===== src/rtl/cnn_result_serializer.sv =====
// Frame serializer for the CNN comparator core: buffers 2x4 signed results
// and streams them one word per handshake, each channel followed by its max.
module cnn_result_serializer #(
    parameter int DW   = 12,
    parameter bit RELU = 1'b0
) (
    input  logic          clk,
    input  logic          rst,
    input  logic          in_valid,
    output logic          in_ready,
    input  logic [DW-1:0] or1_0,
    input  logic [DW-1:0] or1_1,
    input  logic [DW-1:0] or1_2,
    input  logic [DW-1:0] or1_3,
    input  logic [DW-1:0] or2_0,
    input  logic [DW-1:0] or2_1,
    input  logic [DW-1:0] or2_2,
    input  logic [DW-1:0] or2_3,
    output logic          out_valid,
    input  logic          out_ready,
    output logic [DW-1:0] out_data,
    output logic [2:0]    out_tag,
    output logic          out_ch,
    output logic          out_last,
    output logic [7:0]    frame_cnt
);

    typedef enum logic {
        IDLE,
        SEND
    } state_t;

    state_t               state_q, state_d;
    logic signed [DW-1:0] buf_q [8];
    logic signed [DW-1:0] buf_d [8];
    logic signed [DW-1:0] max_q, max_d;
    logic signed [DW-1:0] pool;
    logic                 out_valid_q, out_valid_d;
    logic signed [DW-1:0] out_data_q, out_data_d;
    logic [2:0]           out_tag_q, out_tag_d;
    logic                 out_ch_q, out_ch_d;
    logic                 out_last_q, out_last_d;
    logic [7:0]           frame_cnt_q, frame_cnt_d;
    logic                 xfer;
    logic [1:0]           nxt_tag;

    assign in_ready  = (state_q == IDLE) && !rst;
    assign out_valid = out_valid_q;
    assign out_data  = out_data_q;
    assign out_tag   = out_tag_q;
    assign out_ch    = out_ch_q;
    assign out_last  = out_last_q;
    assign frame_cnt = frame_cnt_q;

    assign xfer    = out_valid_q && out_ready;
    assign nxt_tag = out_tag_q[1:0] + 2'd1;

    always_comb begin
        max_d = max_q;
        if (xfer) begin
            if (out_tag_q == 3'd0) begin
                max_d = out_data_q;
            end else if (out_tag_q != 3'd4 && out_data_q > max_q) begin
                max_d = out_data_q;
            end
        end
        pool = (RELU && max_d[DW-1]) ? '0 : max_d;
    end

    always_comb begin
        state_d     = state_q;
        buf_d       = buf_q;
        out_valid_d = out_valid_q;
        out_data_d  = out_data_q;
        out_tag_d   = out_tag_q;
        out_ch_d    = out_ch_q;
        out_last_d  = out_last_q;
        frame_cnt_d = frame_cnt_q;
        unique case (state_q)
            IDLE: begin
                if (in_valid) begin
                    buf_d[0]    = or1_0;
                    buf_d[1]    = or1_1;
                    buf_d[2]    = or1_2;
                    buf_d[3]    = or1_3;
                    buf_d[4]    = or2_0;
                    buf_d[5]    = or2_1;
                    buf_d[6]    = or2_2;
                    buf_d[7]    = or2_3;
                    state_d     = SEND;
                    out_valid_d = 1'b1;
                    out_data_d  = or1_0;
                    out_tag_d   = 3'd0;
                    out_ch_d    = 1'b0;
                    out_last_d  = 1'b0;
                end
            end
            SEND: begin
                if (xfer) begin
                    if (out_tag_q == 3'd4) begin
                        if (out_ch_q) begin
                            state_d     = IDLE;
                            out_valid_d = 1'b0;
                            out_last_d  = 1'b0;
                            frame_cnt_d = frame_cnt_q + 8'd1;
                        end else begin
                            out_ch_d   = 1'b1;
                            out_tag_d  = 3'd0;
                            out_data_d = buf_q[4];
                        end
                    end else if (out_tag_q == 3'd3) begin
                        // pooled word carries the max including this transfer
                        out_tag_d  = 3'd4;
                        out_data_d = pool;
                        out_last_d = out_ch_q;
                    end else begin
                        out_tag_d  = {1'b0, nxt_tag};
                        out_data_d = buf_q[{out_ch_q, nxt_tag}];
                    end
                end
            end
        endcase
    end

    always_ff @(posedge clk) begin
        if (rst) begin
            state_q     <= IDLE;
            max_q       <= '0;
            out_valid_q <= 1'b0;
            out_data_q  <= '0;
            out_tag_q   <= 3'd0;
            out_ch_q    <= 1'b0;
            out_last_q  <= 1'b0;
            frame_cnt_q <= 8'd0;
            for (int i = 0; i < 8; i++) begin
                buf_q[i] <= '0;
            end
        end else begin
            state_q     <= state_d;
            buf_q       <= buf_d;
            max_q       <= max_d;
            out_valid_q <= out_valid_d;
            out_data_q  <= out_data_d;
            out_tag_q   <= out_tag_d;
            out_ch_q    <= out_ch_d;
            out_last_q  <= out_last_d;
            frame_cnt_q <= frame_cnt_d;
        end
    end

endmodule


===== config.mk =====
export PLATFORM = ihp-sg13g2
export DESIGN_NAME = cnn_result_serializer
export DESIGN_NICKNAME = d
export VERILOG_FILES = /design/src/rtl/cnn_result_serializer.sv
export SDC_FILE = /design/constraint.sdc
export NUM_CORES = 1
export LEC_CHECK = 0
export BUFFER_PORTS_ARGS = -buffer_cell sg13g2_buf_1
export CAP_MARGIN = 20
export CORE_MARGIN = 17
export CORE_UTILIZATION = 30
export DETAILED_ROUTE_END_ITERATION = 12
export SLEW_MARGIN = 25
export SYNTH_ARGS = -nofsm -noshare
export SYNTH_HDL_FRONTEND = slang
export SYNTH_SLANG_ARGS = --single-unit

===== constraint.sdc =====
create_clock -name clk -period 1.7 [get_ports clk]
set_clock_uncertainty 0.05 [all_clocks]
set_input_delay 0 -clock clk [delete_from_list [all_inputs] [get_ports clk]]
set_output_delay 0 -clock clk [all_outputs]
set_load 0.005 [all_outputs]

After elaboration in Yosys (flattened, before gate mapping)
Index checks and enable logic that the tools add are counted.
W data, S select, Z words.
{ "word_totals": {"elab_cells": 79, "input_bits": 100, "ff_bits": 135, "out_inout_bits": 27} }
{ "classes": {"add_sub_neg": 2, "order_cmp": 2, "reduce_logical": 11, "n_mux": 36, "eq_ne": 10, "bitwise_logic": 2} }
{ "ops": {"columns": ["op", "n"], "rows": [
  ["$mux W12", 10],
  ["$bmux W12 S3", 1],
  ["$pmux W12 S2", 1],
  ["$mux W3", 5],
  ["$mux W1", 14],
  ["$gt A12 B12 Y1", 1],
  ["$reduce_and A4 Y1", 3],
  ["$ne A3 B3 Y1 const B", 3],
  ["$add A8 B1 Y8 const B", 1],
  ["$pmux W1 S2", 4],
  ["$ne A2 B1 Y1 const B", 3],
  ["$pmux W3 S2", 1],
  ["$reduce_and A3 Y1", 2],
  ["$ge A4 B4 Y1 const B", 1],
  ["$not A3 Y4", 1],
  ["$eq A3 B2 Y1 const B", 1],
  ["$eq A3 B3 Y1 const B", 1],
  ["$logic_and A1 B1 Y1", 3],
  ["$logic_not A3 Y1", 1],
  ["$ne A3 B1 Y1 const B", 1],
  ["$add A2 B1 Y2 const B", 1],
  ["$ne A2 B2 Y1 const B", 1],
  ["$reduce_and A2 Y1", 1],
  ["$logic_not A1 Y1", 1],
  ["$not A1 Y1", 1]
]} }

Logic depth before layout (Yosys ltp)
Gate-level depths: netlist (run 1).
{ "logic_depth": {"ltp_word": 9, "mapped_depth": 9, "mapped_depth_nobuf": 7} }

Worst setup path before layout (run 1)
Ideal clock, no wire load.
{ "synth_path": {"path_kind": "reg2reg", "start": "register out_tag_q[0] (netlist: out_tag[0])", "end": "register out_data_q[2] (netlist: out_data[2])", "stages_incl_launch_ff": 9, "required_ns": 1.531, "synth_period_minus_slack_ns": 1.443, "arrival_ns": 1.274, "setup_slack_ns": 0.257, "setup_time_ns": 0.119, "cell_sequence": "dfrbpq_1 > buf_8 > buf_2 > mux4_1 > mux2_1 > a221oi_1 > nand2b_1 > o21ai_1 > a21o_1"} }
{ "synth_between": {"elab_chain_cells": 9, "elab_cells_between_ends": 19, "classes_between": "add/sub (1); eq/ne (4); mux (10); bitwise (1); reduce/logical (3)"} }
{ "synth_lines": {"columns": ["element", "line_no", "source"], "rows": [
  ["start: declaration", "40", "logic [2:0] out_tag_q, out_tag_d;"],
  ["start signal: assignment", "144", "out_tag_q <= out_tag_d;"],
  ["$add A2 B1 Y2 / $ne A3 B3 Y1 (equally long branches)", "56, 63", null],
  ["$not A3 Y4 (implied by the code) / $logic_and A1 B1 Y1 (equally long branches)", "118, 63", null],
  ["$bmux W12 S3 / $mux W12 (equally long branches)", "118, 63", null],
  ["$mux W12 (on tied branches)", "118, 61", null],
  ["$mux W12 (on tied branches)", "118, 60", null],
  ["$mux W12", "111", "end else if (out_tag_q == 3'd3) begin"],
  ["$mux W12", "100", "if (out_tag_q == 3'd4) begin"],
  ["$mux W12", "99", "if (xfer) begin"],
  ["$pmux W12 S2", "79", "unique case (state_q)"],
  ["end signal: assignment", "143", "out_data_q <= out_data_d;"],
  ["end: declaration", "39", "logic signed [DW-1:0] out_data_q, out_data_d;"]
]} }
Several ways; a longest one is shown, not always the timed one. The select of a mux whose other input is x is not followed.
A chain may end at the register's enable or synchronous reset.

Final worst setup path (run 1)
{ "layout_path": {"start": "register out_tag_q[0] (netlist: out_tag[0])", "end": "register out_data_q[11] (netlist: out_data[11])"} }
Same word-level chain as after synthesis.

==> metrics.txt, run 1 <==
status=finished, violations left; failing checks=fanout limit; sequential area share after synthesis=50.0%; I/O pin total=between 100 and 150; P_leak=between 1500 and 2000 nW; row count=55; worst r2r src=out_tag[0]; global route total overflow=0; final instance area=0.0185 mm²; first drt pass iteration count=4; Max Slew Vio Count=0; syn_area_per_cell=approximately 17 µm²; WP data required=~1.9 ns; crit-path most repeated cell=a21o_1; Vias per Instance=5.49; Max VDD drop=5.42 mV; ANT cells=0; maximum root-to-sink buffer count=3; Final setup viols=0; Rel. slew slack=a little under 90%; actual slew at the worst max-slew pin=between 0.2 and 0.3 ns; Metal2 Wirelength=17300 µm; Critical-path top delay cell=mux4_1; Worst Setup EP=out_data[11]; # nets final=1335; share of the synthesized area in the top cell type=50.0%; cell count after synthesis=790; proportion of synthesized area in mux cells=about a tenth; Die Y=244 µm; CP Class=register to register; clock buffer count from CTS=49; vias in the first global route=6986; CTS clk-pin slew, worst paths=0.03 ns; Setup TNS Final=0 ns; complex-gate fraction of the synthesized area=approximately an eighth; largest family of logic cells by synthesized area=simple AND/OR/NAND/NOR gates; DP Cell Count=1085; CP Launch Type=register; combined area of the multi-input logic cells=roughly 0.006 mm²; share of layout cells above drive strength 1=5.24%; Area growth, synth to finish=39.5%; Filler Cell Count=2651; endpoint class of the critical path=register; FMAX=0.627 GHz; flop and latch count out of synthesis=135; CTS Sinks=135; Synth Cell Area=0.0132 mm²; top post-synthesis cells by area=dfrbpq_1 (50%), nand2_1 (12%), a21oi_1 (9.2%), mux4_1 (6.9%), mux2_1 (3.6%); die width=244 µm; Overall Global Routing Usage=under 10%; max-fanout violation count=1; Via Count=6812; list of most frequent post-synthesis cells=nand2_1 (220), dfrbpq_1 (135), a21oi_1 (134); max incr delay on CP=0.30 ns; Port Buf Inserts=126; htree depth=5; HP Class=input port to register; MaxCap Viol Count=0; TAP cells=0; crit-path max FO=7; CTS tree=built; ys flop type=dfrbpq_1; WL final=roughly 33000 µm; largest net degree at the start of global routing=17; RSZ-0062 raised after global routing=false; DP HPWL=25600 µm; Register-to-Register Path Depth=7; clock latency at the later pin of the worst-skew pair=0.37 ns; Worst Hold Launch=or1_3[11]; DR WL/cell=26.7 µm; antenna violations before repair=0; most frequent cell after synthesis=nand2_1; die area=0.0596 mm²; XOR/XNOR share of the synthesized area=1.21%; # DRC=0; PostCTS Resize Cnt=0; r2r setup slk=0.10 ns; dominant cell type by area after synthesis=dfrbpq_1; post-synthesis simple-gate area fraction=20.4%; FF-to-FF End=out_data[11]; PD cells=~500 mW/mm²; Final period util=93.9%; Netlist cell types=32; initial drt markers=398; crit path time final=~1.6 ns; detailed-routed wire length on Metal4=between 800 and 900 µm; Storage cell area=0.00661 mm²; CTS Root Cell=buf_8; first-pass GRT wire length=a little under 50000 µm; Hold WS=0.125 ns; Metal3 WL=between 10000 and 15000 µm; DP Area=roughly 0.015 mm²; Worst EP arrival=~1.8 ns; initial core utilization=30.4%; crit path from=out_tag[0]; routability cong.=around 0.53; final hold vios=0; Finished Layout Cells=1240; Routed Antenna Nets=0; Yosys warning count=1; core footprint=between 0.04 and 0.05 mm²; crit-path cells=buf_1 -> mux4_1 -> mux2_1 -> a221oi_1 -> o21ai_1 -> a21o_1 -> a21o_1
[worst max-delay path: cells and delay by family (launching register included)]
kind                   cells  cell delay (ns)
AO/OA/AOI/OAI              4             0.49
buffers and inverters      1             0.27
flip-flops                 1             0.25
multiplexers               2             0.43
[per-layer routing]
metal | track usage (%) | up-vias | share of wire, %
Metal1 | - | 3594 | -
Metal2 | 18.0 | 3087 | 52
Metal3 | 12.2 | 131 | 45
Metal4 | 0 | 0 | 2.6
Metal5 | 0 | - | 0
[placed cells by master, fill, tap and decap left out]
master / synthesis / layout
buf_8: 4 / 33
nand3b_1: 6 / 6
nor4_1: 4 / 4
and2_1: 8 / 8
buf_4: 3 / 1
and4_1: 2 / 2
nand4_1: 2 / 2
mux4_1: 24 / 24
a221oi_1: 7 / 7
buf_2: 7 / 8
nand3_1: 11 / 11
a22oi_1: 10 / 10
and3_2: 1 / 1
xor2_1: 6 / 6
dfrbpq_1: 135 / 135
a21o_1: 11 / 11
nor2_2: 3 / 3
nor2b_1: 30 / 30
tiehi: 1 / 135
nand2_1: 220 / 220
inv_1: 6 / 13
and3_1: 1 / 1
mux2_1: 26 / 26
xnor2_1: 5 / 5
buf_1: 50 / 216
a21oi_1: 134 / 134
buf_16: 0 / 16
nor3_1: 4 / 4
nor2_1: 23 / 23
o21ai_1: 19 / 19
nand2b_1: 24 / 24
dlygate4sd3_1: 0 / 99
nand2b_2: 1 / 1
a21oi_2: 2 / 2
[cells by family (layout without fill, tap and decap cells)]
| family | count (synthesis) | in the layout |
|---|---|---|
| and+or+nand+nor | 340 | 340 |
| AOI/OAI and AO/OA | 183 | 183 |
| DFF | 135 | 135 |
| buffers and inverters | 70 | 386 |
| muxes | 50 | 50 |
| xor gates and xnor gates | 11 | 11 |
| other | 1 | 135 |
[where the power goes]
group,switching [W],internal (W),total [W]
combinational,0.000328,0.000355,0.000683
sequential,0.0000771,0.00448,0.00456
clock,0.00119,0.00280,0.00399
[timing repair]
item                                   4_1_cts  5_1_grt
setup buffers                                0        0
endpoints found under the hold margin      111        0
hold buffers                                99        0
[worst min path at each step]
stage	to	cells after the start
finish	buf_q[59]	4
CTS	buf_q[13]	4
global route	buf_q[55]	4
global placement	buf_q[18]	3
detailed placement	buf_q[18]	3
floorplan	buf_q[0]	2
[stage by stage]
step	worst slack, ns	utilization, %	total power (W)
6_report	0.104	42.3	0.00923
5_1_grt	0.0138	42.3	0.00951
4_1_cts	0.100	42.3	0.00926
3_5_place_dp	0.121	35.1	0.00513
3_3_place_gp	0.164	35.1	0.00512
2_1_floorplan	0.257	-	0.00491
[state kept, by name, summed over array words and instances (netlist names), 3 cells and up]
signal     cells
buf_q         96
frame_cnt      8
out_data      12
out_tag        3
max_q         12
[final cells by class]
| cell class | instances | share of cell area, % |
|---|---|---|
| flip-flops and latches | 135 | 35.8 |
| multi-input cells | 584 | 32.6 |
| repair buffers | 324 | 17.7 |
| clock buffers | 49 | 8.15 |
| tie cells | 135 | 5.31 |
| clock inverters | 7 | 0.206 |
| inverters | 6 | 0.177 |
No activity file was read; power rests on OpenSTA's default activity.
==> run 2, diff against run 1 <==
clock period = 2.1 ns   (was 1.7 ns; I/O delays follow)
==> run 2 against run 1 <==
The flow still finishes with violations (fanout limit). Sequential cell count unchanged. First-iteration DRC count down 5.8%. Worst hold slack worse by 0.0041 ns. Utilization down 0.12 points. Critical path depth up 1. Final cell count down 0.89%. Fmax down 12%. Die area unchanged. Register-to-register slack better by 0.19 ns. Setup slack better by 0.19 ns. Critical endpoint is now max_q[6].
==> metrics.txt, run 2 (synthesis results as in run 1) <==
status=finished, violations left; failing checks=fanout limit; Port Buf Inserts=126; Worst Hold Launch=or2_3[3]; crit path time final=1.81 ns; first drt pass iteration count=4; TAP cells=0; CP Launch Type=register; Rel. slew slack=86.8%; largest net degree at the start of global routing=17; PostCTS Resize Cnt=0; Routed Antenna Nets=0; vias in the first global route=6999; ANT cells=0; # nets final=1324; MaxCap Viol Count=0; max-fanout violation count=1; Worst EP arrival=2.00 ns; number of flip-flops in the largest register=96; r2r setup slk=0.29 ns; DR WL/cell=roughly 27 µm; Worst Hold Depth=4; WL final=33300 µm; WP data required=approximately 2.3 ns; CTS tree=built; worst r2r src=out_data[9]; Vias per Instance=5.57; actual slew at the worst max-slew pin=0.330 ns; DP HPWL=25300 µm; Max Slew Vio Count=0; Max VDD drop=between 15 and 20 mV; antenna violations before repair=0; P_leak=1690 nW; Setup Buffers After CTS=0; initial core utilization=a little under a third; initial drt markers=375; PD cells=407 mW/mm²; DP Area=0.0152 mm²; CP Class=register to register; Hold WS=0.121 ns; share of layout cells above drive strength 1=5.04%; most frequent cells in the layout=nand2_1 (220), buf_1 (204), dfrbpq_1 (135), tiehi (135), a21oi_1 (134); global route total overflow=0; routability cong.=between 0.5 and 0.6; die area=roughly 0.06 mm²; row count=55; Area growth, synth to finish=39.0%; clock latency at the later pin of the worst-skew pair=0.38 ns; first-pass GRT wire length=49900 µm; CTS Root Cell=buf_8; HP Class=input port to register; die width=around 240 µm; endpoint class of the critical path=register; CTS clk-pin slew, worst paths=~0.03 ns; core footprint=0.0436 mm²; FF-to-FF End=max_q[6]; Register-to-Register Path Depth=8; clock buffer count from CTS=49; Final setup viols=0; # DRC=0; CTS Sinks=135; Die Y=244 µm; Final period util=around 86%; maximum root-to-sink buffer count=3; crit-path max FO=8; Overall Global Routing Usage=about 7.5%; Hold Path End=buf_q[3]; largest reg by FF count=buf_q; Setup TNS Final=0 ns; final hold vios=0; final instance area=0.0184 mm²; crit path from=out_data[9]; RSZ-0062 raised after global routing=false; FMAX=0.554 GHz; I/O pin total=about 130; Via Count=6851; most common cell after layout, fill and taps aside=nand2_1; htree depth=5
[run 2: changes by cell type in the layout (fill, tap and decap cells not counted)]
cell	delta
buf_4	-1
buf_1	-12
dlygate4sd3_1	+4
buf_2	-2
[run 2: critical path, stage by stage (launching register included)]
cell and delay [ns]:
dfrbpq_1 0.25, xnor2_1 0.12, nand3b_1 0.12, a21o_1 0.13, o21ai_1 0.10, nand3_1 0.28, a21oi_2 0.22, buf_2 0.22
mux2_1 0.19
[run 2: layer usage]
metal	track usage (%)	wire length (µm)	vias up
Metal5	0	0	-
Metal1	-	-	3578
Metal4	0.103	985	0
Metal3	12.1	14900	167
Metal2	18.3	17400	3106
[run 2: final cells by class]
class,instances,area [µm²]
flip-flops and latches,135,6610
fillers,2628,25200
clock buffers,49,1500
tie cells,135,980
multi-input cells,584,6020
repair buffers,313,3220
inverters,6,32.7
clock inverters,7,38.1
[run 2: worst max path at each step]
stage | end | cells after the start
after CTS | max_q[6] | 8
after detailed placement | max_q[6] | 8
after global routing | max_q[3] | 8
final | max_q[6] | 8
after global placement | max_q[6] | 8
after floorplan | out_data[2] | 8
[run 2: metrics by stage]
stage / setup slack (ns) / utilization, % / cells / total power (W)
final: 0.294 / 42.2 / 1229 / 0.00748
after CTS: 0.309 / 42.2 / 1229 / 0.00750
after global placement: 0.363 / 34.8 / 1070 / 0.00414
after detailed placement: 0.323 / 34.8 / 1070 / 0.00415
after floorplan: 0.657 / - / 924 / 0.00398
after global routing: 0.153 / 42.2 / 1229 / 0.00771
[run 2: what timing repair did]
| action | CTS | global route |
|---|---|---|
| hold buffers | 103 | 0 |
| endpoints found under the hold margin | 122 | 0 |
| setup endpoints to repair | 0 | 0 |
[run 2: power by group]
group	internal (W)	switching, W	total (W)
clock	0.00227	0.000970	0.00324
sequential	0.00363	0.0000611	0.00369
combinational	0.000287	0.000266	0.000554
==> run 3, diff against run 2 <==
BUFFER_PORTS_ARGS = -buffer_cell sg13g2_buf_4   (was -buffer_cell sg13g2_buf_1)
CTS_CLUSTER_SIZE = 6   (was default)
==> run 3 against run 2 <==
The flow still finishes with violations (fanout limit). Non-clock buffer count rose by 7. Die area did not move. Fmax rose by 0.52%. Critical path depth did not move. Worst hold slack barely moved. Largest cell class unchanged. Largest power group unchanged.
==> metrics.txt, run 3 (synthesis results as in run 1) <==
status=finished, violations left; failing checks=fanout limit; WL final=33500 µm; combined area of the multi-input logic cells=about 0.006 mm²; Final Util=44.4%; die width=244 µm; first-pass GRT wire length=50800 µm; FMAX=0.557 GHz; DP HPWL=25700 µm; global route total overflow=0; P_leak=around 1700 nW; endpoint class of the critical path=register; MaxCap Viol Count=0; most common cell after layout, fill and taps aside=nand2_1; routability cong.=0.519; max-fanout violation count=1; Overall Global Routing Usage=7.53%; maximum root-to-sink buffer count=3; Worst EP arrival=1.98 ns; HP Class=input port to register; Max Slew Vio Count=0; initial core utilization=30.4%; CP Launch Type=register; Setup Buffers After CTS=0; Worst Setup EP=max_q[8]; PostCTS Resize Cnt=0; CTS Root Cell=buf_8; Area growth, synth to finish=46.2%; CTS Sinks=roughly 140; Storage cell area=0.00661 mm²; PD cells=390 mW/mm²; TAP cells=0; DR WL/cell=27.1 µm; largest reg by FF count=buf_q; most frequent cells in the layout=nand2_1 (220), dfrbpq_1 (135), tiehi (135); FF-to-FF End=max_q[8]; Register-to-Register Path Depth=8; core footprint=0.0436 mm²; final hold vios=0; Routed Antenna Nets=0; clock buffer count from CTS=49; actual slew at the worst max-slew pin=around 0.32 ns; Max VDD drop=between 5 and 6 mV; r2r setup slk=0.30 ns; Final period util=85.5%; CTS tree=built; WP data required=2.29 ns; DP Area=0.0162 mm²; Hold WS=0.121 ns; number of flip-flops in the largest register=96; CTS clk-pin slew, worst paths=0.03 ns; die area=0.0596 mm²; Port Buf Inserts=around 130; crit path from=out_data[4]; Filler Cell Count=roughly 2600; final instance area=0.0194 mm²; htree depth=5; worst r2r src=out_data[4]; RSZ-0062 raised after global routing=false; # DRC=0; CP Class=register to register; Vias per Instance=5.51; clock latency at the later pin of the worst-skew pair=between 0.3 and 0.4 ns; crit-path max FO=7; Final setup viols=0; I/O pin total=about 130; initial drt markers=284; first drt pass iteration count=5; Die Y=around 240 µm; Via Count=6811; largest net degree at the start of global routing=17; # nets final=1331; crit path time final=between 1.5 and 2 ns; row count=55; vias in the first global route=7287; antenna violations before repair=0; ANT cells=0; Setup TNS Final=0 ns; share of layout cells above drive strength 1=roughly 16%; Rel. slew slack=87.3%
==> run 3: cell count changes in the layout (fill, tap and decap cells not counted) <==
| cell | delta |
|---|---|
| buf_2 | +3 |
| dlygate4sd3_1 | -3 |
| buf_1 | -120 |
| buf_4 | +127 |
==> run 3: metal layers <==
| layer | wire [µm] | track usage (%) |
|---|---|---|
| Metal4 | 768 | 0.0513 |
| Metal2 | 17500 | 18.3 |
| Metal3 | 15200 | 12.3 |
| Metal5 | 0 | 0 |
==> run 3: critical path, stage by stage (launching register included) <==
cell and delay (ns):
dfrbpq_1 0.26, nand2b_1 0.11, nand4_1 0.19, a21o_1 0.16
a22oi_1 0.09, nand3_1 0.20, a21oi_2 0.24, buf_2 0.20
mux2_1 0.19
==> run 3: area by class of cell <==
cell class | count | area share [%]
clock buffers | 49 | 7.77
repair buffers | 320 | 21.5
flip-flops and latches | 135 | 34.2
inverters | 6 | 0.169
clock inverters | 7 | 0.197
tie cells | 135 | 5.06
multi-input cells | 584 | 31.1
==> run 3: power by group <==
part	total [W]	internal (W)	switching, W
clock network	0.00323	0.00227	0.000961
registers	0.00369	0.00363	0.0000619
logic	0.000631	0.000355	0.000275
==> run 3: how the worst min path moves through the flow <==
stage,start,endpoint,slack (ns),cells after the start
2_1_floorplan,or2_3[0],buf_q[0],0.06,2
3_3_place_gp,or1_1[2],buf_q[74],0.12,3
3_5_place_dp,or2_2[11],buf_q[23],0.12,3
4_1_cts,or2_2[4],buf_q[16],0.11,4
5_1_grt,or1_3[11],buf_q[59],0.03,4
6_report,or1_3[11],buf_q[59],0.12,4
==> run 3: through the flow <==
stage / instances / total power (W) / setup WS (ns)
after floorplan: 924 / 0.00398 / 0.657
after global placement: 1080 / 0.00422 / 0.382
after detailed placement: 1080 / 0.00422 / 0.348
after CTS: 1236 / 0.00757 / 0.331
after global routing: 1236 / 0.00781 / 0.129
final: 1236 / 0.00755 / 0.304
==> run 3: what timing repair did <==
item                                    in CTS  in global routing
endpoints found under the setup margin       0                  0
hold buffers                               100                  0
hold endpoints to repair                   119                  0
